This run uses the ASAP7 PDK with modified .lib files. The gates' delay, capacitance and power values were changed, so the results differ from those of the original ASAP7. The other PDK files (.lef, .gds, wire RC) are unchanged.

===== src/rtl/shift_unit_arbiter.sv =====
`default_nettype none
// +----------------------------------------------------------------------------+
// | Module   : shift_unit_arbiter (with v_left_shifter)                         |
// | Brief    : Round-robin sharing of one left barrel shifter between two       |
// |            requesters; SLL/SRL in one pass, SRA/ROTL in two passes.          |
// | Revision : 1.0                                                              |
// +----------------------------------------------------------------------------+

module v_left_shifter (
    input  logic [31:0] i_a,
    input  logic [4:0]  i_shamt,
    output logic [31:0] o_y
);
    logic [31:0] w_stage [0:5];

    assign w_stage[0] = i_a;

    for (genvar k = 0; k < 5; k++) begin : g_stage
        assign w_stage[k+1] = i_shamt[k] ? (w_stage[k] << (32'd1 << k)) : w_stage[k];
    end

    assign o_y = w_stage[5];
endmodule

module shift_unit_arbiter #(
    parameter logic RR_INIT = 1'b0
) (
    input  logic        clk,
    input  logic        reset,
    input  logic        req0,
    input  logic [1:0]  op0,
    input  logic [31:0] a0,
    input  logic [4:0]  shamt0,
    input  logic        req1,
    input  logic [1:0]  op1,
    input  logic [31:0] a1,
    input  logic [4:0]  shamt1,
    output logic        gnt0,
    output logic        gnt1,
    output logic [31:0] y,
    output logic        done,
    output logic        done_id,
    input  logic        ack
);
    localparam logic [1:0] c_OP_SLL  = 2'b00;
    localparam logic [1:0] c_OP_SRL  = 2'b01;
    localparam logic [1:0] c_OP_SRA  = 2'b10;

    typedef enum logic [1:0] {
        S_IDLE = 2'd0,
        S_P1   = 2'd1,
        S_P2   = 2'd2,
        S_DONE = 2'd3
    } state_t;

    state_t      r_state;
    logic        r_rr;
    logic [1:0]  r_op;
    logic [31:0] r_a;
    logic [4:0]  r_s;
    logic        r_id;
    logic [31:0] r_temp;
    logic [31:0] r_y;
    logic        r_done;
    logic        r_done_id;

    logic        w_idle;
    logic        w_gnt0;
    logic        w_gnt1;
    logic        w_right;
    logic [31:0] w_sh_in;
    logic [4:0]  w_sh_amt;
    logic [31:0] w_sh_out;
    logic [31:0] w_sh_rev;
    logic [31:0] w_p1;
    logic [31:0] w_p2;

    function automatic logic [31:0] rev(input logic [31:0] v);
        logic [31:0] r;
        for (int i = 0; i < 32; i++) r[i] = v[31-i];
        return r;
    endfunction

    // Contention is resolved by r_rr: 0 favours requester 0, 1 favours requester 1.
    assign w_idle = (r_state == S_IDLE) && !reset;
    assign w_gnt0 = w_idle && req0 && (!req1 || !r_rr);
    assign w_gnt1 = w_idle && req1 && (!req0 ||  r_rr);
    assign gnt0   = w_gnt0;
    assign gnt1   = w_gnt1;

    assign w_right = r_op[0] ^ r_op[1];

    // Second pass: SRA shifts all-ones to build the sign mask, ROTL brings in the wrapped bits.
    always_comb begin
        w_sh_in  = r_a;
        w_sh_amt = r_s;
        if (r_state == S_P2) begin
            if (r_op == c_OP_SRA) begin
                w_sh_in = '1;
            end else begin
                w_sh_in  = rev(r_a);
                w_sh_amt = 5'd0 - r_s;
            end
        end else if (w_right) begin
            w_sh_in = rev(r_a);
        end
    end

    v_left_shifter u_shifter (
        .i_a     (w_sh_in),
        .i_shamt (w_sh_amt),
        .o_y     (w_sh_out)
    );

    assign w_sh_rev = rev(w_sh_out);
    assign w_p1     = w_right ? w_sh_rev : w_sh_out;

    always_comb begin
        w_p2 = '0;
        if (r_op == c_OP_SRA) begin
            w_p2 = r_temp | (r_a[31] ? ~w_sh_rev : 32'd0);
        end else begin
            w_p2 = (r_s == 5'd0) ? r_a : (r_temp | w_sh_rev);
        end
    end

    always_ff @(posedge clk) begin
        if (reset) begin
            r_state   <= S_IDLE;
            r_rr      <= RR_INIT;
            r_op      <= '0;
            r_a       <= '0;
            r_s       <= '0;
            r_id      <= 1'b0;
            r_temp    <= '0;
            r_y       <= '0;
            r_done    <= 1'b0;
            r_done_id <= 1'b0;
        end else begin
            case (r_state)
                S_IDLE: begin
                    if (w_gnt0 || w_gnt1) begin
                        r_op    <= w_gnt1 ? op1    : op0;
                        r_a     <= w_gnt1 ? a1     : a0;
                        r_s     <= w_gnt1 ? shamt1 : shamt0;
                        r_id    <= w_gnt1;
                        r_state <= S_P1;
                        if (req0 && req1) r_rr <= ~r_rr;
                    end
                end
                S_P1: begin
                    if (r_op == c_OP_SLL || r_op == c_OP_SRL) begin
                        r_y       <= w_p1;
                        r_done    <= 1'b1;
                        r_done_id <= r_id;
                        r_state   <= S_DONE;
                    end else begin
                        r_temp  <= w_p1;
                        r_state <= S_P2;
                    end
                end
                S_P2: begin
                    r_y       <= w_p2;
                    r_done    <= 1'b1;
                    r_done_id <= r_id;
                    r_state   <= S_DONE;
                end
                S_DONE: begin
                    if (ack) begin
                        r_done  <= 1'b0;
                        r_state <= S_IDLE;
                    end
                end
                default: r_state <= S_IDLE;
            endcase
        end
    end

    assign y       = r_y;
    assign done    = r_done;
    assign done_id = r_done_id;
endmodule
`default_nettype wire


===== config.mk =====
export PLATFORM = asap7
export DESIGN_NAME = shift_unit_arbiter
export DESIGN_NICKNAME = d
export VERILOG_FILES = /design/src/rtl/shift_unit_arbiter.sv
export SDC_FILE = /design/constraint.sdc
export NUM_CORES = 1
export LEC_CHECK = 0
export BUFFER_PORTS_ARGS = -buffer_cell BUFx3_ASAP7_75t_R
export CAP_MARGIN = 20
export CORE_MARGIN = 2
export CORE_UTILIZATION = 65
export CORNER = WC
export DETAILED_ROUTE_END_ITERATION = 12
export MAX_ROUTING_LAYER = M5
export PLACE_DENSITY_LB_ADDON = 0.15
export REMOVE_ABC_BUFFERS = 1
export SYNTH_ARGS = -nofsm -noshare
export SYNTH_HDL_FRONTEND = slang
export SYNTH_HIERARCHICAL = 1
export SYNTH_MINIMUM_KEEP_SIZE = 0
export SYNTH_SLANG_ARGS = --single-unit
export WC_NLDM_LIB_FILES = /design/modified/asap7sc7p5t_AO_RVT_SS_nldm_211120.lib /design/modified/asap7sc7p5t_INVBUF_RVT_SS_nldm_220122.lib /design/modified/asap7sc7p5t_OA_RVT_SS_nldm_211120.lib /design/modified/asap7sc7p5t_SIMPLE_RVT_SS_nldm_211120.lib /design/modified/asap7sc7p5t_SEQ_RVT_SS_nldm_220123.lib

===== constraint.sdc =====
# times in ps, capacitances in fF
create_clock -name clk -period 1485 [get_ports clk]
set_input_delay 297 -clock clk [delete_from_list [all_inputs] [get_ports clk]]
set_output_delay 297 -clock clk [all_outputs]
set_load 5 [all_outputs]

===== asap7_excerpts/config.mk =====
# Excerpt of asap7/config.mk
# The design's config.mk overrides what is set with ?=.
export DONT_USE_CELLS          = *x1p*_ASAP7* *xp*_ASAP7*
export DONT_USE_CELLS          += SDF* ICG*
export IO_PLACER_H             ?= M4
export IO_PLACER_V             ?= M5
export MIN_ROUTING_LAYER       ?= M2
export MIN_CLK_ROUTING_LAYER   ?= M4
export MAX_ROUTING_LAYER       ?= M7

===== asap7_excerpts/tech.lef =====
# Excerpt of asap7/lef/asap7_tech_1x_201209.lef
LAYER M1
  TYPE ROUTING ;
  DIRECTION VERTICAL ;
  PITCH 0.036 ;
  WIDTH 0.018 ;
END M1
LAYER M2
  TYPE ROUTING ;
  DIRECTION HORIZONTAL ;
  WIDTH 0.018 ;
  PITCH 0.045 0.036 ;
END M2
LAYER M3
  TYPE ROUTING ;
  DIRECTION VERTICAL ;
  PITCH 0.036 ;
  WIDTH 0.018 ;
END M3
LAYER M4
  TYPE ROUTING ;
  DIRECTION HORIZONTAL ;
  PITCH 0.048 ;
  WIDTH 0.024 ;
END M4
LAYER M5
  TYPE ROUTING ;
  DIRECTION VERTICAL ;
  PITCH 0.048 ;
  WIDTH 0.024 ;
END M5
LAYER M6
  TYPE ROUTING ;
  DIRECTION HORIZONTAL ;
  PITCH 0.064 ;
  WIDTH 0.032 ;
END M6
LAYER M7
  TYPE ROUTING ;
  DIRECTION VERTICAL ;
  PITCH 0.064 ;
  WIDTH 0.032 ;
  TYPE ROUTING ;
  DIRECTION VERTICAL ;
END M7
# Excerpt of asap7/lef/asap7sc7p5t_28_R_1x_220121a.lef
SITE asap7sc7p5t
  CLASS CORE ;
  SIZE 0.054 BY 0.270 ;
END asap7sc7p5t

===== asap7_excerpts/setRC.tcl =====
# Excerpt of asap7/setRC.tcl
# Resistance in kohm and capacitance in fF, per um of wire. Final timing uses extracted values instead.
set_layer_rc -layer M2 -resistance 4.62311E-02 -capacitance 1.84542E-01
set_layer_rc -layer M3 -resistance 3.63251E-02 -capacitance 1.53955E-01
set_layer_rc -layer M4 -resistance 2.03083E-02 -capacitance 1.89434E-01
set_layer_rc -layer M5 -resistance 1.93005E-02 -capacitance 1.71593E-01
set_layer_rc -layer M6 -resistance 1.18619E-02 -capacitance 1.76146E-01
set_layer_rc -layer M7 -resistance 1.25311E-02 -capacitance 1.47030E-01
set_wire_rc -signal -resistance 3.23151E-02 -capacitance 1.73323E-01
set_wire_rc -clock -resistance 5.13971E-02 -capacitance 1.44549E-01

===== asap7_excerpts/modified/cells.lib =====
/* modified .lib (not the original values) */
/* An excerpt, not the whole library; the values are the modified ones that the flow read. Cells:
   for some kinds of gate, the type with the most total area after synthesis (run 1). It also covers
   part of the worst setup path after layout (run 1). Some of that path's arcs have their delay
   table, with only the index points near the path's slews and loads. Further tables are examples,
   with their first few index points only. Units and nominal conditions, the same in each file, are
   given once. Everything else is left out. */
/* /design/modified/asap7sc7p5t_AO_RVT_SS_nldm_211120.lib (modified) */
library (asap7sc7p5t_AO_RVT_SS_nldm_211120) {
  delay_model : table_lookup;
  capacitive_load_unit (1,ff);
  leakage_power_unit : "1pW";
  time_unit : "1ps";
  voltage_unit : "1V";
  nom_voltage : 0.63;
  lu_table_template (delay_template_7x7_x1) {
    variable_1 : input_net_transition;
    variable_2 : total_output_net_capacitance;
  }
  cell (AO21x1_ASAP7_75t_R) {
    area : 0.08748;
    leakage_power () {
      value : 2824.16;
    }
    pin (Y) {
      direction : output;
      function : "(A1 * A2) + (B)";
      timing () {
        related_pin : "A1";
        timing_sense : positive_unate;
        timing_type : combinational;
        cell_rise (delay_template_7x7_x1) {
          index_1 ("5, 10");
          index_2 ("0.72, 1.44, 2.88");
          values ( \
            "20.1149, 24.3952, 32.2813", \
            "21.1443, 25.4271, 33.312" \
          );
        }
      }
    }
    pin (A1) {
      direction : input;
      capacitance : 0.401315;
      rise_capacitance : 0.401315;
      fall_capacitance : 0.395507;
    }
    pin (A2) {
      direction : input;
      capacitance : 0.412037;
      rise_capacitance : 0.411851;
      fall_capacitance : 0.412037;
    }
    pin (B) {
      direction : input;
      capacitance : 0.41273;
      rise_capacitance : 0.409766;
      fall_capacitance : 0.41273;
    }
  }
}
/* /design/modified/asap7sc7p5t_INVBUF_RVT_SS_nldm_220122.lib (modified) */
library (asap7sc7p5t_INVBUF_RVT_SS_nldm_211120) {
  lu_table_template (delay_template_7x7_x1) {
    variable_1 : input_net_transition;
    variable_2 : total_output_net_capacitance;
  }
  power_lut_template (power_template_7x7_x1) {
    variable_1 : input_transition_time;
    variable_2 : total_output_net_capacitance;
  }
  cell (BUFx2_ASAP7_75t_R) {
    area : 0.0729;
    leakage_power () {
      value : 2564.82;
    }
    pin (Y) {
      direction : output;
      function : "A";
      internal_power () {
        related_pin : "A";
        rise_power (power_template_7x7_x1) {
          index_1 ("5, 10, 20");
          index_2 ("1.44, 2.88, 5.76");
          values ( \
            "0.134195, 0.140308, 0.145091", \
            "0.13234, 0.138248, 0.143082", \
            "0.128258, 0.133264, 0.138368" \
          );
        }
      }
    }
    pin (A) {
      direction : input;
      capacitance : 0.440655;
      rise_capacitance : 0.440655;
      fall_capacitance : 0.440546;
    }
  }
  cell (BUFx3_ASAP7_75t_R) {
    area : 0.08748;
    pin (Y) {
      direction : output;
      function : "A";
      timing () {
        related_pin : "A";
        timing_sense : positive_unate;
        timing_type : combinational;
        cell_rise (delay_template_7x7_x1) {
          index_1 ("80, 160, 320");
          index_2 ("2.88, 5.76, 11.52");
          values ( \
            "23.7416, 27.162, 33.5301", \
            "30.6783, 34.2099, 40.5506", \
            "40.041, 43.865, 50.336" \
          );
        }
        cell_fall (delay_template_7x7_x1) {
          index_1 ("5, 10, 20");
          index_2 ("1.44, 2.88");
          values ( \
            "12.4096, 14.094", \
            "13.216, 14.9093", \
            "15.0432, 16.7382" \
          );
        }
      }
    }
    pin (A) {
      direction : input;
      capacitance : 0.511305;
      rise_capacitance : 0.511261;
      fall_capacitance : 0.511305;
    }
  }
  cell (INVx1_ASAP7_75t_R) {
    area : 0.04374;
    leakage_power () {
      value : 1343.6;
    }
    pin (Y) {
      direction : output;
      function : "!A";
      timing () {
        related_pin : "A";
        timing_sense : negative_unate;
        timing_type : combinational;
        cell_rise (delay_template_7x7_x1) {
          index_1 ("5, 10, 20, 40");
          index_2 ("0.72, 1.44, 2.88, 5.76, 11.52, 23.04");
          values ( \
            "7.55138, 11.1137, 18.1478, 32.1589, 60.1288, 116.06", \
            "8.89618, 12.4831, 19.5252, 33.5165, 61.475, 117.398", \
            "11.5596, 15.2219, 22.2799, 36.2546, 64.2091, 120.168", \
            "15.3275, 20.3879, 28.0484, 42.0636, 69.9331, 125.688" \
          );
        }
      }
    }
    pin (A) {
      direction : input;
      capacitance : 0.549828;
      rise_capacitance : 0.549828;
      fall_capacitance : 0.549206;
    }
  }
}
/* /design/modified/asap7sc7p5t_OA_RVT_SS_nldm_211120.lib (modified) */
library (asap7sc7p5t_OA_RVT_SS_nldm_211120) {
  lu_table_template (delay_template_7x7_x1) {
    variable_1 : input_net_transition;
    variable_2 : total_output_net_capacitance;
  }
  power_lut_template (power_template_7x7_x1) {
    variable_1 : input_transition_time;
    variable_2 : total_output_net_capacitance;
  }
  cell (OA21x2_ASAP7_75t_R) {
    area : 0.10206;
    leakage_power () {
      value : 6339.03;
    }
    pin (Y) {
      direction : output;
      function : "(A1 * B) + (A2 * B)";
      timing () {
        related_pin : "A2";
        timing_sense : positive_unate;
        timing_type : combinational;
        cell_rise (delay_template_7x7_x1) {
          index_1 ("5, 10, 20");
          index_2 ("23.04, 46.08");
          values ( \
            "55.8063, 96.431", \
            "56.661, 97.3467", \
            "58.4678, 99.1001" \
          );
        }
      }
      internal_power () {
        related_pin : "B";
        when : "(!A1 * A2)";
        rise_power (power_template_7x7_x1) {
          index_1 ("5, 10, 20");
          index_2 ("1.44, 2.88");
          values ( \
            "0.17895, 0.186811", \
            "0.176446, 0.184031", \
            "0.172218, 0.179085" \
          );
        }
      }
    }
    pin (A1) {
      direction : input;
      capacitance : 0.487355;
      rise_capacitance : 0.482914;
      fall_capacitance : 0.487355;
    }
    pin (A2) {
      direction : input;
      capacitance : 0.515778;
      rise_capacitance : 0.515778;
      fall_capacitance : 0.515038;
    }
    pin (B) {
      direction : input;
      capacitance : 0.505028;
      rise_capacitance : 0.505028;
      fall_capacitance : 0.49927;
    }
  }
}
/* /design/modified/asap7sc7p5t_SIMPLE_RVT_SS_nldm_211120.lib (modified) */
library (asap7sc7p5t_SIMPLE_RVT_SS_nldm_211120) {
  lu_table_template (delay_template_7x7_x1) {
    variable_1 : input_net_transition;
    variable_2 : total_output_net_capacitance;
  }
  cell (AND2x2_ASAP7_75t_R) {
    area : 0.08748;
    leakage_power () {
      value : 2800.49;
    }
    pin (Y) {
      direction : output;
      function : "(A * B)";
      timing () {
        related_pin : "A";
        timing_sense : positive_unate;
        timing_type : combinational;
        cell_rise (delay_template_7x7_x1) {
          index_1 ("5, 10, 20");
          index_2 ("1.44, 2.88");
          values ( \
            "24.3652, 29.2507", \
            "25.593, 30.4761", \
            "27.8486, 32.7165" \
          );
        }
      }
    }
    pin (A) {
      direction : input;
      capacitance : 0.362472;
      rise_capacitance : 0.362472;
      fall_capacitance : 0.354095;
    }
    pin (B) {
      direction : input;
      capacitance : 0.397214;
      rise_capacitance : 0.396809;
      fall_capacitance : 0.397214;
    }
  }
  cell (NAND2x1_ASAP7_75t_R) {
    area : 0.08748;
    leakage_power () {
      value : 2386.57;
    }
    pin (Y) {
      direction : output;
      function : "(!A) + (!B)";
      timing () {
        related_pin : "B";
        timing_sense : negative_unate;
        timing_type : combinational;
        cell_fall (delay_template_7x7_x1) {
          index_1 ("80, 160, 320");
          index_2 ("1.44, 2.88, 5.76");
          values ( \
            "15.0291, 20.6225, 28.8943", \
            "19.3962, 27.078, 38.5761", \
            "24.3873, 35.0672, 50.9423" \
          );
        }
      }
    }
    pin (A) {
      direction : input;
      capacitance : 0.656678;
      rise_capacitance : 0.656678;
      fall_capacitance : 0.633618;
    }
    pin (B) {
      direction : input;
      capacitance : 0.656355;
      rise_capacitance : 0.65629;
      fall_capacitance : 0.656355;
    }
  }
  cell (NOR2x1_ASAP7_75t_R) {
    area : 0.08748;
    leakage_power () {
      value : 2177.57;
    }
    pin (Y) {
      direction : output;
      function : "(!A * !B)";
      timing () {
        related_pin : "A";
        timing_sense : negative_unate;
        timing_type : combinational;
        cell_rise (delay_template_7x7_x1) {
          index_1 ("5, 10");
          index_2 ("0.72, 1.44, 2.88");
          values ( \
            "6.8329, 9.11145, 13.6188", \
            "7.63263, 9.92809, 14.454" \
          );
        }
      }
    }
    pin (A) {
      direction : input;
      capacitance : 0.658143;
      rise_capacitance : 0.639164;
      fall_capacitance : 0.658143;
    }
    pin (B) {
      direction : input;
      capacitance : 0.668958;
      rise_capacitance : 0.668958;
      fall_capacitance : 0.667752;
    }
  }
  cell (OR3x1_ASAP7_75t_R) {
    area : 0.08748;
    leakage_power () {
      value : 1946.82;
    }
    pin (Y) {
      direction : output;
      function : "(A) + (B) + (C)";
      timing () {
        related_pin : "A";
        timing_sense : positive_unate;
        timing_type : combinational;
        cell_rise (delay_template_7x7_x1) {
          index_1 ("5, 10, 20");
          index_2 ("0.72, 1.44, 2.88");
          values ( \
            "17.3257, 21.7149, 30.1256", \
            "18.8964, 23.3072, 31.7575", \
            "22.0288, 26.4162, 34.7704" \
          );
        }
      }
    }
    pin (A) {
      direction : input;
      capacitance : 0.36795;
      rise_capacitance : 0.36795;
      fall_capacitance : 0.367454;
    }
    pin (B) {
      direction : input;
      capacitance : 0.342305;
      rise_capacitance : 0.337887;
      fall_capacitance : 0.342305;
    }
    pin (C) {
      direction : input;
      capacitance : 0.342654;
      rise_capacitance : 0.336668;
      fall_capacitance : 0.342654;
    }
  }
  cell (XNOR2x2_ASAP7_75t_R) {
    area : 0.16038;
    leakage_power () {
      value : 4395.15;
    }
    pin (Y) {
      direction : output;
      function : "(A * B) + (!A * !B)";
      timing () {
        related_pin : "A";
        timing_sense : positive_unate;
        timing_type : combinational;
        when : "B";
        cell_rise (delay_template_7x7_x1) {
          index_1 ("5, 10, 20");
          index_2 ("1.44, 2.88, 5.76");
          values ( \
            "26.103, 30.9203, 39.2438", \
            "27.1863, 32.0053, 40.3296", \
            "29.3214, 34.1315, 42.4584" \
          );
        }
      }
    }
    pin (A) {
      direction : input;
      capacitance : 0.766862;
      rise_capacitance : 0.76617;
      fall_capacitance : 0.766862;
    }
    pin (B) {
      direction : input;
      capacitance : 0.729972;
      rise_capacitance : 0.729972;
      fall_capacitance : 0.657601;
    }
  }
}
/* /design/modified/asap7sc7p5t_SEQ_RVT_SS_nldm_220123.lib (modified) */
library (asap7sc7p5t_SEQ_RVT_SS_nldm_220123) {
  lu_table_template (delay_template_7x7) {
    variable_1 : input_net_transition;
    variable_2 : total_output_net_capacitance;
  }
  power_lut_template (passive_power_template_7x1) {
    variable_1 : input_transition_time;
  }
  cell (DFFHQNx1_ASAP7_75t_R) {
    area : 0.2916;
    leakage_power () {
      value : 7681.71;
    }
    pin (QN) {
      direction : output;
      function : "IQN";
      timing () {
        related_pin : "CLK";
        timing_sense : non_unate;
        timing_type : rising_edge;
        cell_rise (delay_template_7x7) {
          index_1 ("5, 10, 20");
          index_2 ("0.72, 1.44, 2.88");
          values ( \
            "52.3591, 58.1664, 67.6756", \
            "53.7324, 59.5357, 69.0494", \
            "56.5293, 62.329, 71.8391" \
          );
        }
      }
    }
    pin (CLK) {
      direction : input;
      capacitance : 0.379642;
      rise_capacitance : 0.379582;
      fall_capacitance : 0.379642;
      internal_power () {
        when : "(!D * !QN)";
        fall_power (passive_power_template_7x1) {
          index_1 ("5, 10");
          values ( \
            "0.365555, 0.363851" \
          );
        }
      }
    }
    pin (D) {
      direction : input;
      capacitance : 0.446017;
      rise_capacitance : 0.446017;
      fall_capacitance : 0.440858;
    }
    ff (IQN,IQNN) {
      clocked_on : "CLK";
      next_state : "!D";
    }
  }
}

# results with the modified .lib
# After elaboration in Yosys (flattened, before gate mapping)
# Index checks and enable logic that the tools add are counted.
dict set report op_classes {
  eq_ne 8
  n_reduce_logical 25
  bitwise_logic 6
  addsub 1
  n_mux 28
}
# op n
set ops {}
lappend ops {{2-to-1 mux 32 bit} 14}
lappend ops {{bitwise OR 32 bit} 2}
lappend ops {{case mux 32 bit (2 select lines)} 1}
lappend ops {{NOT 32 bit} 1}
lappend ops {{2-to-1 mux 5 bit} 3}
lappend ops {{case mux 2 bit (4 select lines)} 1}
lappend ops {{AND reduction 2 bit} 4}
lappend ops {{equality test 2 bit (second input constant)} 3}
lappend ops {{logical AND 1 bit} 6}
lappend ops {{2-to-1 mux 2 bit} 3}
lappend ops {{AND reduction 3 bit} 2}
lappend ops {{logical NOT 5 bit} 1}
lappend ops {{subtractor 1 x 5 -> 5 bit (first input constant)} 1}
lappend ops {{equality test 2 x 1 -> 1 bit (second input constant)} 2}
lappend ops {{logical NOT 1 bit} 4}
lappend ops {{logical NOT 2 bit} 2}
lappend ops {{logical OR 1 bit} 4}
lappend ops {{2-to-1 mux 1 bit} 4}
lappend ops {{!= test 2 bit (second input constant)} 2}
lappend ops {{case mux 1 bit (3 select lines)} 1}
lappend ops {{nonzero test 3 bit} 1}
lappend ops {{!= test 2 x 1 -> 1 bit (second input constant)} 1}
lappend ops {{NOT 1 bit} 2}
lappend ops {{case mux 1 bit (2 select lines)} 1}
lappend ops {{other kinds (2)} 2}
dict set report totals {
  reg_bits 109
  input_bits 83
  word_cells 78
}

# Depth between registers and ports, before layout
# Gate-level depths: netlist (run 1).
dict set report logic_depth {
  depth_word 13
  depth_mapped 20
}

# Modules after synthesis
# Netlist (run 1), hierarchy kept.
# module cells_per_inst area_each_um2 n_inst
set modules_own_cells {}
lappend modules_own_cells {shift_unit_arbiter 785 102.658 1}
lappend modules_own_cells {v_left_shifter 327 33.447 1}

# Least setup slack after synthesis (run 1)
# Ideal clock, no wire load.
dict set report synth_timing {
  kind {input-to-output}
  startpoint {input req1}
  endpoint {output gnt0}
  path_stages 5
  required_time_ps 1188.0
  path_buffers 1
  path_slack_ps 798.7
  arrival_time_ps 389.3
  cell_sequence {INVx1 OA21x2 NAND2x1 INVx1 BUFx2}
}
dict set report synth_between {
  elab_chain_cells 3
}
# element line
set synth_rtl {}
lappend synth_rtl {{start: declaration} 34} ;# input logic req1,
lappend synth_rtl {{logical NOT 1 bit} 86} ;# assign w_gnt0 = w_idle && req0 && (!req1 || !r_rr);
lappend synth_rtl {{logical OR 1 bit} 86}
lappend synth_rtl {{logical AND 1 bit} 86}
lappend synth_rtl {{end: declaration} 38} ;# output logic gnt0,
# Every way passes these cells.

# Final worst setup path (run 1)
# Ends and elaborated chain as after synthesis.

# The excerpt's cells in the synthesized netlist (run 1)
# cell_type n area_um2
set synth_cell_usage {}
lappend synth_cell_usage {DFFHQNx1 109 31.784}
lappend synth_cell_usage {OA21x2 95 9.696}
lappend synth_cell_usage {BUFx2 132 9.623}
lappend synth_cell_usage {AO21x1 90 7.873}
lappend synth_cell_usage {AND2x2 66 5.774}
lappend synth_cell_usage {NAND2x1 66 5.774}
lappend synth_cell_usage {NOR2x1 42 3.674}
lappend synth_cell_usage {BUFx3 34 2.974}
lappend synth_cell_usage {INVx1 65 2.843}
lappend synth_cell_usage {OR3x1 20 1.750}
lappend synth_cell_usage {XNOR2x2 3 0.481}
lappend synth_cell_usage {{types not in the excerpt (36)} 390 53.859}
lappend synth_cell_usage {total 1112 136.104}

# Slew, load and delay along the final worst setup path (run 1)
# With extracted wires. A load is pins plus wire; the timer also models wire resistance, so a delay can differ from the table's value at that load.
dict set report layout_launch {
  kind {input-to-output}
  port_arrival_ps 297.0
}
# cell_type arc edges input_wire_delay_ps input_transition_ps load_fF cell_delay_ps
set layout_arcs {}
lappend layout_arcs {BUFx3 A->Y fall->fall 0.0 0.1 2.62 12.9}
lappend layout_arcs {INVx1 A->Y fall->rise 0.2 8.3 0.54 7.6}
lappend layout_arcs {OA21x2 A2->Y rise->rise 0.0 8.9 31.61 64.4}
lappend layout_arcs {NAND2x1 B->Y rise->fall 5.3 140.9 3.25 26.9}
lappend layout_arcs {INVx1 A->Y fall->rise 0.1 32.7 20.01 103.6}
lappend layout_arcs {BUFx3 A->Y rise->rise 3.5 235.6 5.51 38.2}
dict set report layout_capture {
  arrival_time_ps 560.3
  required_time_ps 1188.0
  path_slack_ps 627.7
}

# results with the modified .lib
==> results of run 1 <==
## cells in the mapped netlist, drive strengths merged (2+ instances only)
cell type,number
XNOR2,5
AO22,19
NOR3,4
OA33,2
AOI221,32
AOI21,61
AO21,90
NAND2,67
AO33,2
BUF,188
AND2,69
NAND3,3
OR2,8
AND3,20
OR3,20
AO221,39
AO211,4
DFFHQN,109
AND4,3
XOR2,3
AOI22,41
NOR2,42
OA21,95
AOI211,4
INV,67
OAI21,5
OAI22,41
AND5,2
OR4,3
OA211,59
## worst reg2reg max path, stage by stage (launching register included)
cell and delay, ps:
DFFHQNx1 86, INVx1 35, NAND2x2 60, AND3x1 56
XNOR2x2 43, BUFx3 38, INVx1 121, AO211x2 83
AO33x2 42, AO31x2 29, OR3x1 35, AND2x2 31
AO21x1 22, AO221x1 30
## area by class of cell
type	instances	area, sq um	area share [%]
Multi-Input combinational cell	748	85.2	62.5
Sequential cell	109	31.8	23.3
Timing Repair Buffer	129	11.3	8.27
Tap cell	106	3.09	2.27
Inverter	67	2.99	2.19
Clock buffer	13	1.94	1.42
Clock inverter	2	0.131	0.0962
## routing by layer
| layer | GRT usage, % | part of all wire, % | vias to the layer above | wire [um] |
|---|---|---|---|---|
| M7 | - | 0 | - | 0 |
| M5 | 2.65 | 3.1 | 0 | 92 |
| M1 | - | - | 3879 | - |
| M2 | 24.6 | 40 | 5363 | 1180 |
| M3 | 18.9 | 45 | 649 | 1330 |
| M6 | - | 0 | 0 | 0 |
| M4 | 3.31 | 11 | 73 | 334 |
## metrics by stage
stage | utilization (%) | cell area (sq um) | hold slack [ps]
floorplan | - | 120 | 68.0
global placement | 65.1 | 134 | 71.1
detailed placement | 65.1 | 134 | 70.5
CTS | 66.1 | 136 | 72.0
global route | 66.1 | 136 | 75.0
finish | 66.1 | 136 | 72.2
## sequential cells by signal (all words and copies together), names as in the netlist
signal   count
r_a         32
r_id         1
r_s          5
y           32
r_op         2
r_state      2
done_id      1
r_rr         1
done         1
r_temp      32
## cells by family (layout without fill, tap and decap cells)
logic type | after synthesis | after routing
buffers and inverters | 255 | 211
flip-flops | 109 | 109
AND/OR/NAND/NOR | 241 | 241
AO/OA/AOI/OAI | 499 | 499
XOR/XNOR | 8 | 8
## where the power goes
part	switching [W]	internal (W)
clock	0.0000196	0.0000203
sequential	0.00000841	0.0000714
combinational	0.000125	0.000116
## how the worst min path moves through the flow
| stage | endpoint | depth (start not counted) | slack (ps) |
|---|---|---|---|
| 6_report | done | 2 | 72 |
| 4_1_cts | done | 2 | 72 |
| 2_1_floorplan | done | 2 | 68 |
| 3_5_place_dp | done | 2 | 71 |
| 3_3_place_gp | done | 2 | 71 |
| 5_1_grt | done | 2 | 75 |
==> run summary, run 1 <==
CP Launch Type: input pin
Detail Route Antenna Nets: 0
Iteration-0 DRC Markers: 230
R2R depth: 13
H-tree lvl count: 3
Max FO, Critical Path: 40
Number of antenna diodes: 0
Setup slack, reg-to-reg: 763 ps
Drt first pass iters: 4
Setup crit end: gnt0
Worst setup EP type: output port
Crit-path cells: BUFx3, INVx1, OA21x2, NAND2x1, INVx1, BUFx3
CP top delay family: buffers and inverters
Setup WS pre-CTS: 623 ps
Wirelength per Cell: 2.50 um
Syn avg cell area: 0.122 sq um
Fin Setup TNS: 0 ps
Vias in the first global route: 8839
Max Cap Violations: 0
PnR worst setup slack: 628 ps
RSZ-0062 raised after global routing: no
Number of synthesized register bits: 109
Post-synth top area cell: DFFHQNx1
Layout cell share with drive strength beyond 1: 37.3%
Cts hold-fix bufs: 0
Warnings, synthesis: 33
FF-to-FF Start: r_op[1]
Commonest non-fill, non-tap cell in the layout: BUFx3
Area of the core: 206 sq um
Crit path DAT: 560 ps
Adder-cell share of the synthesized area: 0%
Simple-gate share of the synthesized area: 16.1%
CP required: 1188 ps
Synthesized area: 136 sq um
Port Buffers: 118
Fmax: 1170 MHz
Hold Fails Final Rpt: 0
Initial Utilization: 66.0%
Layout area overhead: 0.247%
Die ar.: 341 sq um
Most frequent cells in the layout: BUFx3 (129), DFFHQNx1 (109), OA21x2 (95), AO21x1 (89)
DP Cell Count: 1159
Share of the synthesized area in the top cell type: 23.4%
GRT overflow: 0
Final Power: 0.000364 W
Post-synthesis compound-gate area fraction: 45.5%
Skew final: 3.89 ps
Post-route DRC: 0
CTS resizes: 0
Crit path from: req1
CTS Buf Count: 9
Tcrit/Tclk final: 57.7%
Buf+Inv Stages, Crit Path: 4
Clk slew on worst S/H paths: 21 ps
Leak: 3290 nW
Total wire length: 2930 um
Min cycle time layout: 857 ps
Synth top area cells: DFFHQNx1 (23%), OA21x2 (7.1%), BUFx2 (7.1%), AO21x1 (5.8%), AOI21x1 (5.2%)
Post-DP HPWL: 2170 um
# setup viols final: 0
Largest net degree at the start of global routing: 78
Via count: 9964
DR vias/cell: 8.49
Clock sink count: 109
Post-synthesis async set-or-reset flop share: 0%
Distinct cells, synth: 47
Worst hold path class: register to register
Status: completed
Syn Inst Count: 1112
Rel. slew slack: 21.1%
Worst reg2reg endpoint: y[31]
Nets: 1147
Total Routing Usage GR: 13.2%
Fin cells: 1174
PD cells: 2670 mW/mm^2
Register area share after synthesis: 23.4%
Max-slew violations: 0
Largest family of logic cells by synthesized area: compound AO/OA/AOI/OAI gates
First-pass GRT wire length: 4580 um
CTS Root Buffer Type: BUFx4
Num rows: 53
Worst-case clock buffer depth: 2
FILL cells: 1134
Hold_sp: done
I/O pin cnt: 119
Crit Path Class: input pin to output port
CTS tree: done
XOR/XNOR Fraction of Synth Area: 0.964%
Post-CTS setup buffer count: 0
Height of the die: 18.5 um
GPL Wtd Cong: 0.684
Post-synth top flop: DFFHQNx1
Clk Latency, worst-skew pair: 46 ps
Worst path depth: 6
Worst VDD drop: 817 uV
Slowest stage delay, CP: 104 ps
Die Width: 18.5 um
CP max-delay cell: INVx1
Measured slew at the worst slew-check pin: 253 ps
No activity file was read; power rests on OpenSTA's default activity.
==> run 2: changes to the inputs <==
--- a/config.mk
+++ b/config.mk
@@ -8,7 +8,7 @@
 export BUFFER_PORTS_ARGS = -buffer_cell BUFx3_ASAP7_75t_R
 export CAP_MARGIN = 20
 export CORE_MARGIN = 2
-export CORE_UTILIZATION = 65
+export CORE_UTILIZATION = 60
 export CORNER = WC
 export DETAILED_ROUTE_END_ITERATION = 12
 export MAX_ROUTING_LAYER = M5
==> constraint.sdc (replaced) <==
# times in ps, capacitances in fF
create_clock -name clk -period 821 [get_ports clk]
set_input_delay 164.2 -clock clk [delete_from_list [all_inputs] [get_ports clk]]
set_output_delay 164.2 -clock clk [all_outputs]
set_load 5 [all_outputs]
# results with the modified .lib
==> run 2 against run 1 <==
Via count increased by 0.97%. Sequential power increased by 81%. Clock power increased by 89%. Power increased by 82%. Clock skew increased by 0.33 ps. Largest cell class unchanged.
==> run summary, run 2 (same netlist as run 1, synthesis figures left out) <==
GRT overflow: 0 (unchanged)
DR WL M3: 1370 um (+3.3%)
Die ar.: 363 sq um (+6.5%)
Post-CTS setup buffer count: 0 (unchanged)
Leak: 3310 nW (+0.51%)
Hold Fails Final Rpt: 0 (unchanged)
CP Launch Type: register
Cts hold-fix bufs: 0 (unchanged)
Initial Utilization: 61.3% (-4.7 points)
Combinational fraction of design power: 66.6% (-0.3 points)
CP max-delay cell: AND2x2
H-tree lvl count: 3 (unchanged)
Vias in the first global route: 8893 (+0.61%)
Skew final: 4.22 ps (+0.330 ps)
Detail Route Antenna Nets: 0 (unchanged)
GPL Wtd Cong: 0.700 (+2.4%)
CTS tree: done
Max FO, Critical Path: 33 (-18%)
Switching power: 0.000279 W (+83%)
Iteration-0 DRC Markers: 350 (+52%)
Total wire length: 3050 um (+3.9%)
Top sig layer: M5
Die Width: 19.1 um (+3.2%)
Status: completed
Clk Latency, worst-skew pair: 46 ps (about the same)
Port Buffers: 118 (unchanged)
PD cells: 4830 mW/mm^2 (+81%)
Fin Setup TNS: 0 ps (unchanged)
Layout area overhead: 0.654%
Min cycle time layout: 678 ps
Clock share of power: 11.4% (+0.4 points)
Commonest non-fill, non-tap cell in the layout: BUFx3
I/O pin cnt: 119 (unchanged)
Drt first pass iters: 4 (unchanged)
Layout cell share with drive strength beyond 1: 37.4% (+0.18 points)
Clock sink count: 109 (unchanged)
FILL cells: 1239 (+9.3%)
Nets: 1150 (+0.26%)
Routed wl M4: 335 um (+0.30%)
DR vias/cell: 8.52 (+0.38%)
Max Cap Violations: 0 (unchanged)
Crit Path Class: register to register
Post-route DRC: 0 (unchanged)
Switch share: 42.3% (+0.35 points)
Total Routing Usage GR: 12.7% (-0.50 points)
Measured slew at the worst slew-check pin: 240 ps (-12.2 ps)
Wirelength per Cell: 2.58 um (+3.2%)
Worst setup EP type: register
Crit-path cells: XNOR2x1, AND2x2, AOI22x1, AND2x4, AO211x2, AO33x2, AO31x2, OR3x1, AND2x2, AO21x1, AO221x1
Final Hold Slack: 72.1 ps (-0.0800 ps)
CTS Buf Count: 9 (unchanged)
Worst VDD drop: 1570 uV (+92%)
M2 wire length: 1240 um (+4.8%)
Cell mode on critical path: AND2x2
Tcrit/Tclk final: 82.6%
Slowest stage delay, CP: 131 ps (+27 ps)
First-pass GRT wire length: 4650 um (+1.6%)
Num rows: 55 (+3.8%)
CTS Root Buffer Type: BUFx4
CTS resizes: 0 (unchanged)
Fmax: 1470 MHz
Rel. slew slack: 24.9% (+3.8 points)
Max-slew violations: 0 (unchanged)
RSZ-0062 raised after global routing: no
Height of the die: 19.1 um (+3.2%)
Post-DP HPWL: 2240 um (+3.0%)
CP required: 862 ps (-326 ps)
Worst-case clock buffer depth: 2 (unchanged)
Crit path DAT: 719 ps (+159 ps)
Via count: 10.1k (+0.97%)
Number of antenna diodes: 0 (unchanged)
Worst hold path class: register to register
# setup viols final: 0 (unchanged)
Clk slew on worst S/H paths: 24 ps (+2 ps)
Most frequent cells in the layout: BUFx3 (131), DFFHQNx1 (109), OA21x2 (95), AO21x1 (89)
Sequential power share: 22.0% (about the same)
Area of the core: 222 sq um (+7.7%)
Power Internal: 0.000378 W (+82%)
Largest net degree at the start of global routing: 78 (unchanged)
run 2: layout make-up:
cell class / instances / area (sq um) / area share, %
multi-input combinational: 748 / 85.2 / 62.2
sequential: 109 / 31.8 / 23.2
clock inverter: 2 / 0.204 / 0.149
tap: 110 / 3.21 / 2.34
timing repair buffer: 132 / 11.6 / 8.47
inverter: 67 / 2.99 / 2.18
clock buffer: 13 / 1.98 / 1.45
run 2: path summary, 6_finish.rpt:
path,from,endpoint,slack (ps),cells after the start
setup / recovery,r_op[0],y[31],143,11
hold / removal,done,done,72,2
setup reg to reg,r_op[0],y[31],143,11
hold reg to reg,done,done,72,2
run 2: power groups by stage:
stage          clock (W)  combinational (W)  sequential (W)
2_1_floorplan          0           0.000369        0.000145
3_3_place_gp           0           0.000433        0.000148
3_5_place_dp           0           0.000436        0.000148
4_1_cts        0.0000766           0.000437        0.000145
5_1_grt        0.0000796           0.000458        0.000146
6_report       0.0000756           0.000440        0.000146
run 2: worst max-delay path: cells and delay by family (launching register included):
family	cells	cell delay (ps)
xor gates and xnor gates	1	115
and+or+nand+nor	4	246
AOI/OAI and AO/OA	6	212
DFF	1	91
run 2: stage by stage:
stage | cells | setup WS, ps | total power, W | util (%) | cell area, sq um
CTS | 1181 | 152 | 0.000658 | 61.7 | 137
global route | 1181 | 122 | 0.000684 | 61.7 | 137
detailed placement | 1166 | 158 | 0.000584 | 60.7 | 135
floorplan | 924 | 116 | 0.000515 | - | 120
finish | 1181 | 143 | 0.000661 | 61.7 | 137
global placement | 1166 | 169 | 0.000582 | 60.7 | 135
run 2: routing by layer:
metal | global-route usage, % | vias to the layer above
M1 | - | 3884
M2 | 23.7 | 5458
M3 | 18.1 | 645
M4 | 3.12 | 74
M5 | 2.68 | 0
M6 | - | 0
M7 | - | -
==> run 3: changes to the inputs <==
--- a/config.mk
+++ b/config.mk
@@ -8,7 +8,7 @@
 export BUFFER_PORTS_ARGS = -buffer_cell BUFx3_ASAP7_75t_R
 export CAP_MARGIN = 20
 export CORE_MARGIN = 2
-export CORE_UTILIZATION = 60
+export CORE_UTILIZATION = 54
 export CORNER = WC
 export DETAILED_ROUTE_END_ITERATION = 12
 export MAX_ROUTING_LAYER = M5
==> constraint.sdc (replaced) <==
# times in ps, capacitances in fF
create_clock -name clk -period 590 [get_ports clk]
set_input_delay 118 -clock clk [delete_from_list [all_inputs] [get_ports clk]]
set_output_delay 118 -clock clk [all_outputs]
set_load 5 [all_outputs]
# results with the modified .lib
==> run 3 against run 2 <==
Sequential power increased by 38%. Sequential share of layout area decreased by 0.17 points. Hold slack improved by 0.34 ps. Wire length increased by 1.8%. Critical path type unchanged. Critical endpoint unchanged. Highest routed layer unchanged.
==> run summary, run 3 (same netlist as run 1, synthesis figures left out) <==
Status: completed
DR WL M3: 1360 um (-1.2%)
DR vias/cell: 8.37 (-1.7%)
Sequential power share: 21.9% (about the same)
Final core utilization: 55.7% (-6.0 points)
GPL Wtd Cong: 0.686 (-2.0%)
CP required: 631 ps (-231 ps)
Worst Hold Path Cells: 2 (unchanged)
R2R depth: 14 (+3)
CTS resizes: 0 (unchanged)
Tcrit/Tclk final: 92.9% (+10 points)
Commonest non-fill, non-tap cell in the layout: BUFx3
M2 wire length: 1290 um (+4.2%)
CTS tree: done
Fmax: 1820 MHz (+24%)
Worst setup EP type: register
Combinational fraction of design power: 67.2% (+0.6 points)
Leak: 3330 nW (+0.73%)
Switching power: 0.000390 W (+40%)
Most frequent cells in the layout: BUFx3 (141), DFFHQNx1 (109), OA21x2 (95), AO21x1 (89)
Rel. slew slack: 49.7% (+25 points)
Min cycle time layout: 548 ps (-130 ps)
Crit Path Class: register to register
Worst hold path class: register to register
Measured slew at the worst slew-check pin: 161 ps (-79.2 ps)
Initial Utilization: 54.9% (-6.3 points)
Max FO, Critical Path: 65 (+97%)
Layout cell share with drive strength beyond 1: 38.0% (+0.58 points)
Layout area overhead: 1.40%
Clk slew on worst S/H paths: 23 ps (about the same)
Area of the core: 248 sq um (+12%)
Routed wl M4: 336 um (+0.30%)
Worst-case clock buffer depth: 2 (unchanged)
Power Internal: 0.000527 W (+39%)
Total Routing Usage GR: 12.1% (-0.61 points)
PnR worst setup slack: 41.8 ps (-101 ps)
Die Width: 19.9 um (+4.3%)
CTS Root Buffer Type: BUFx4
CTS Buf Count: 9 (unchanged)
Drt first pass iters: 4 (unchanged)
Vias in the first global route: 9007 (+1.3%)
Number of antenna diodes: 0 (unchanged)
Die ar.: 395 sq um (+8.7%)
# setup viols final: 0 (unchanged)
Total wire length: 3100 um (+1.8%)
Fin area: 138 sq um (+0.74%)
H-tree lvl count: 3 (unchanged)
Hold Fails Final Rpt: 0 (unchanged)
Switch share: 42.4% (+0.13 points)
Num rows: 58 (+5.5%)
First-pass GRT wire length: 4730 um (+1.9%)
Max-slew violations: 0 (unchanged)
Cts hold-fix bufs: 0 (unchanged)
Wirelength per Cell: 2.59 um (+0.44%)
Setup WS pre-CTS: 49.8 ps (-108 ps)
Post-DP HPWL: 2330 um (+4.1%)
Port Buffers: 118 (unchanged)
I/O pin cnt: 119 (unchanged)
Largest net degree at the start of global routing: 66 (-15%)
Iteration-0 DRC Markers: 215 (-39%)
Max Cap Violations: 0 (unchanged)
Crit path DAT: 589 ps (-130 ps)
Skew final: 4.29 ps (+0.0713 ps)
CP Launch Type: register
Post-DP Area: 136 sq um (+0.89%)
Clock sink count: 109 (unchanged)
Worst VDD drop: 2210 uV (+41%)
Final Hold Slack: 72.4 ps (+0.340 ps)
Clk Latency, worst-skew pair: 47 ps (about the same)
Nets: 1161 (+0.96%)
Post-route DRC: 0 (unchanged)
Height of the die: 19.9 um (+4.3%)
GRT overflow: 0 (unchanged)
Via count: 10.0k (-0.39%)
Clock share of power: 10.9% (-0.5 points)
PD cells: 6670 mW/mm^2 (+38%)
Post-CTS setup buffer count: 0 (unchanged)
Detail Route Antenna Nets: 0 (unchanged)
RSZ-0062 raised after global routing: no
==> run 3: cell count changes in the layout (fill, tap and decap cells not counted) <==
cell and change:
BUFx3 +10, BUFx4f -1, BUFx6f +1, INVx3 +2, INVx5 -2
==> run 3: worst max-delay path, stage by stage (launching register included) <==
cell	delay, ps
DFFHQNx1	79
INVx2	22
AND2x2	37
AND3x1	35
XNOR2x2	28
BUFx6f	27
INVx1	15
BUFx3	29
AO211x2	34
AO33x2	54
AO31x2	25
OR3x1	50
AND2x2	33
AO21x1	28
AO221x1	35
==> run 3: power by group through the flow <==
stage / Sequential (W) / Clock (W) / Combinational, W
2_1_floorplan: 0.000202 / 0 / 0.000513
4_1_cts: 0.000201 / 0.000102 / 0.000616
3_5_place_dp: 0.000205 / 0 / 0.000615
5_1_grt: 0.000202 / 0.000106 / 0.000646
6_report: 0.000201 / 0.000100 / 0.000619
3_3_place_gp: 0.000205 / 0 / 0.000613
==> run 3: final cells by class <==
cell class,count,area (sq um)
sequential,109,31.8
inverter,67,2.99
fill,1408,110
tap,116,3.38
multi-input combinational,748,85.2
timing repair buffer,143,12.6
clock buffer,12,1.87
clock inverter,2,0.146
==> run 3: metrics by stage <==
stage / total power (W) / instances / setup TNS (ps)
after floorplan: 0.000715 / 924 / -5556
after global routing: 0.000955 / 1197 / 0
after detailed placement: 0.000820 / 1183 / 0
final: 0.000920 / 1197 / 0
after CTS: 0.000919 / 1197 / 0
after global placement: 0.000818 / 1183 / 0
==> run 3: layer usage <==
metal | vias up | share of wire, % | track usage (%)
M1 | 3904 | - | -
M2 | 5419 | 42 | 22.7
M3 | 619 | 44 | 16.9
M4 | 80 | 11 | 3.14
M5 | 0 | 3.9 | 2.79
M6 | 0 | 0 | -
M7 | - | 0 | -
==> run 3: worst paths after layout <==
kind	startpoint	endpoint	slack, ps
min	done	done	72
max	r_state[1]	y[31]	42
min reg2reg	done	done	72
max reg2reg	r_state[1]	y[31]	42
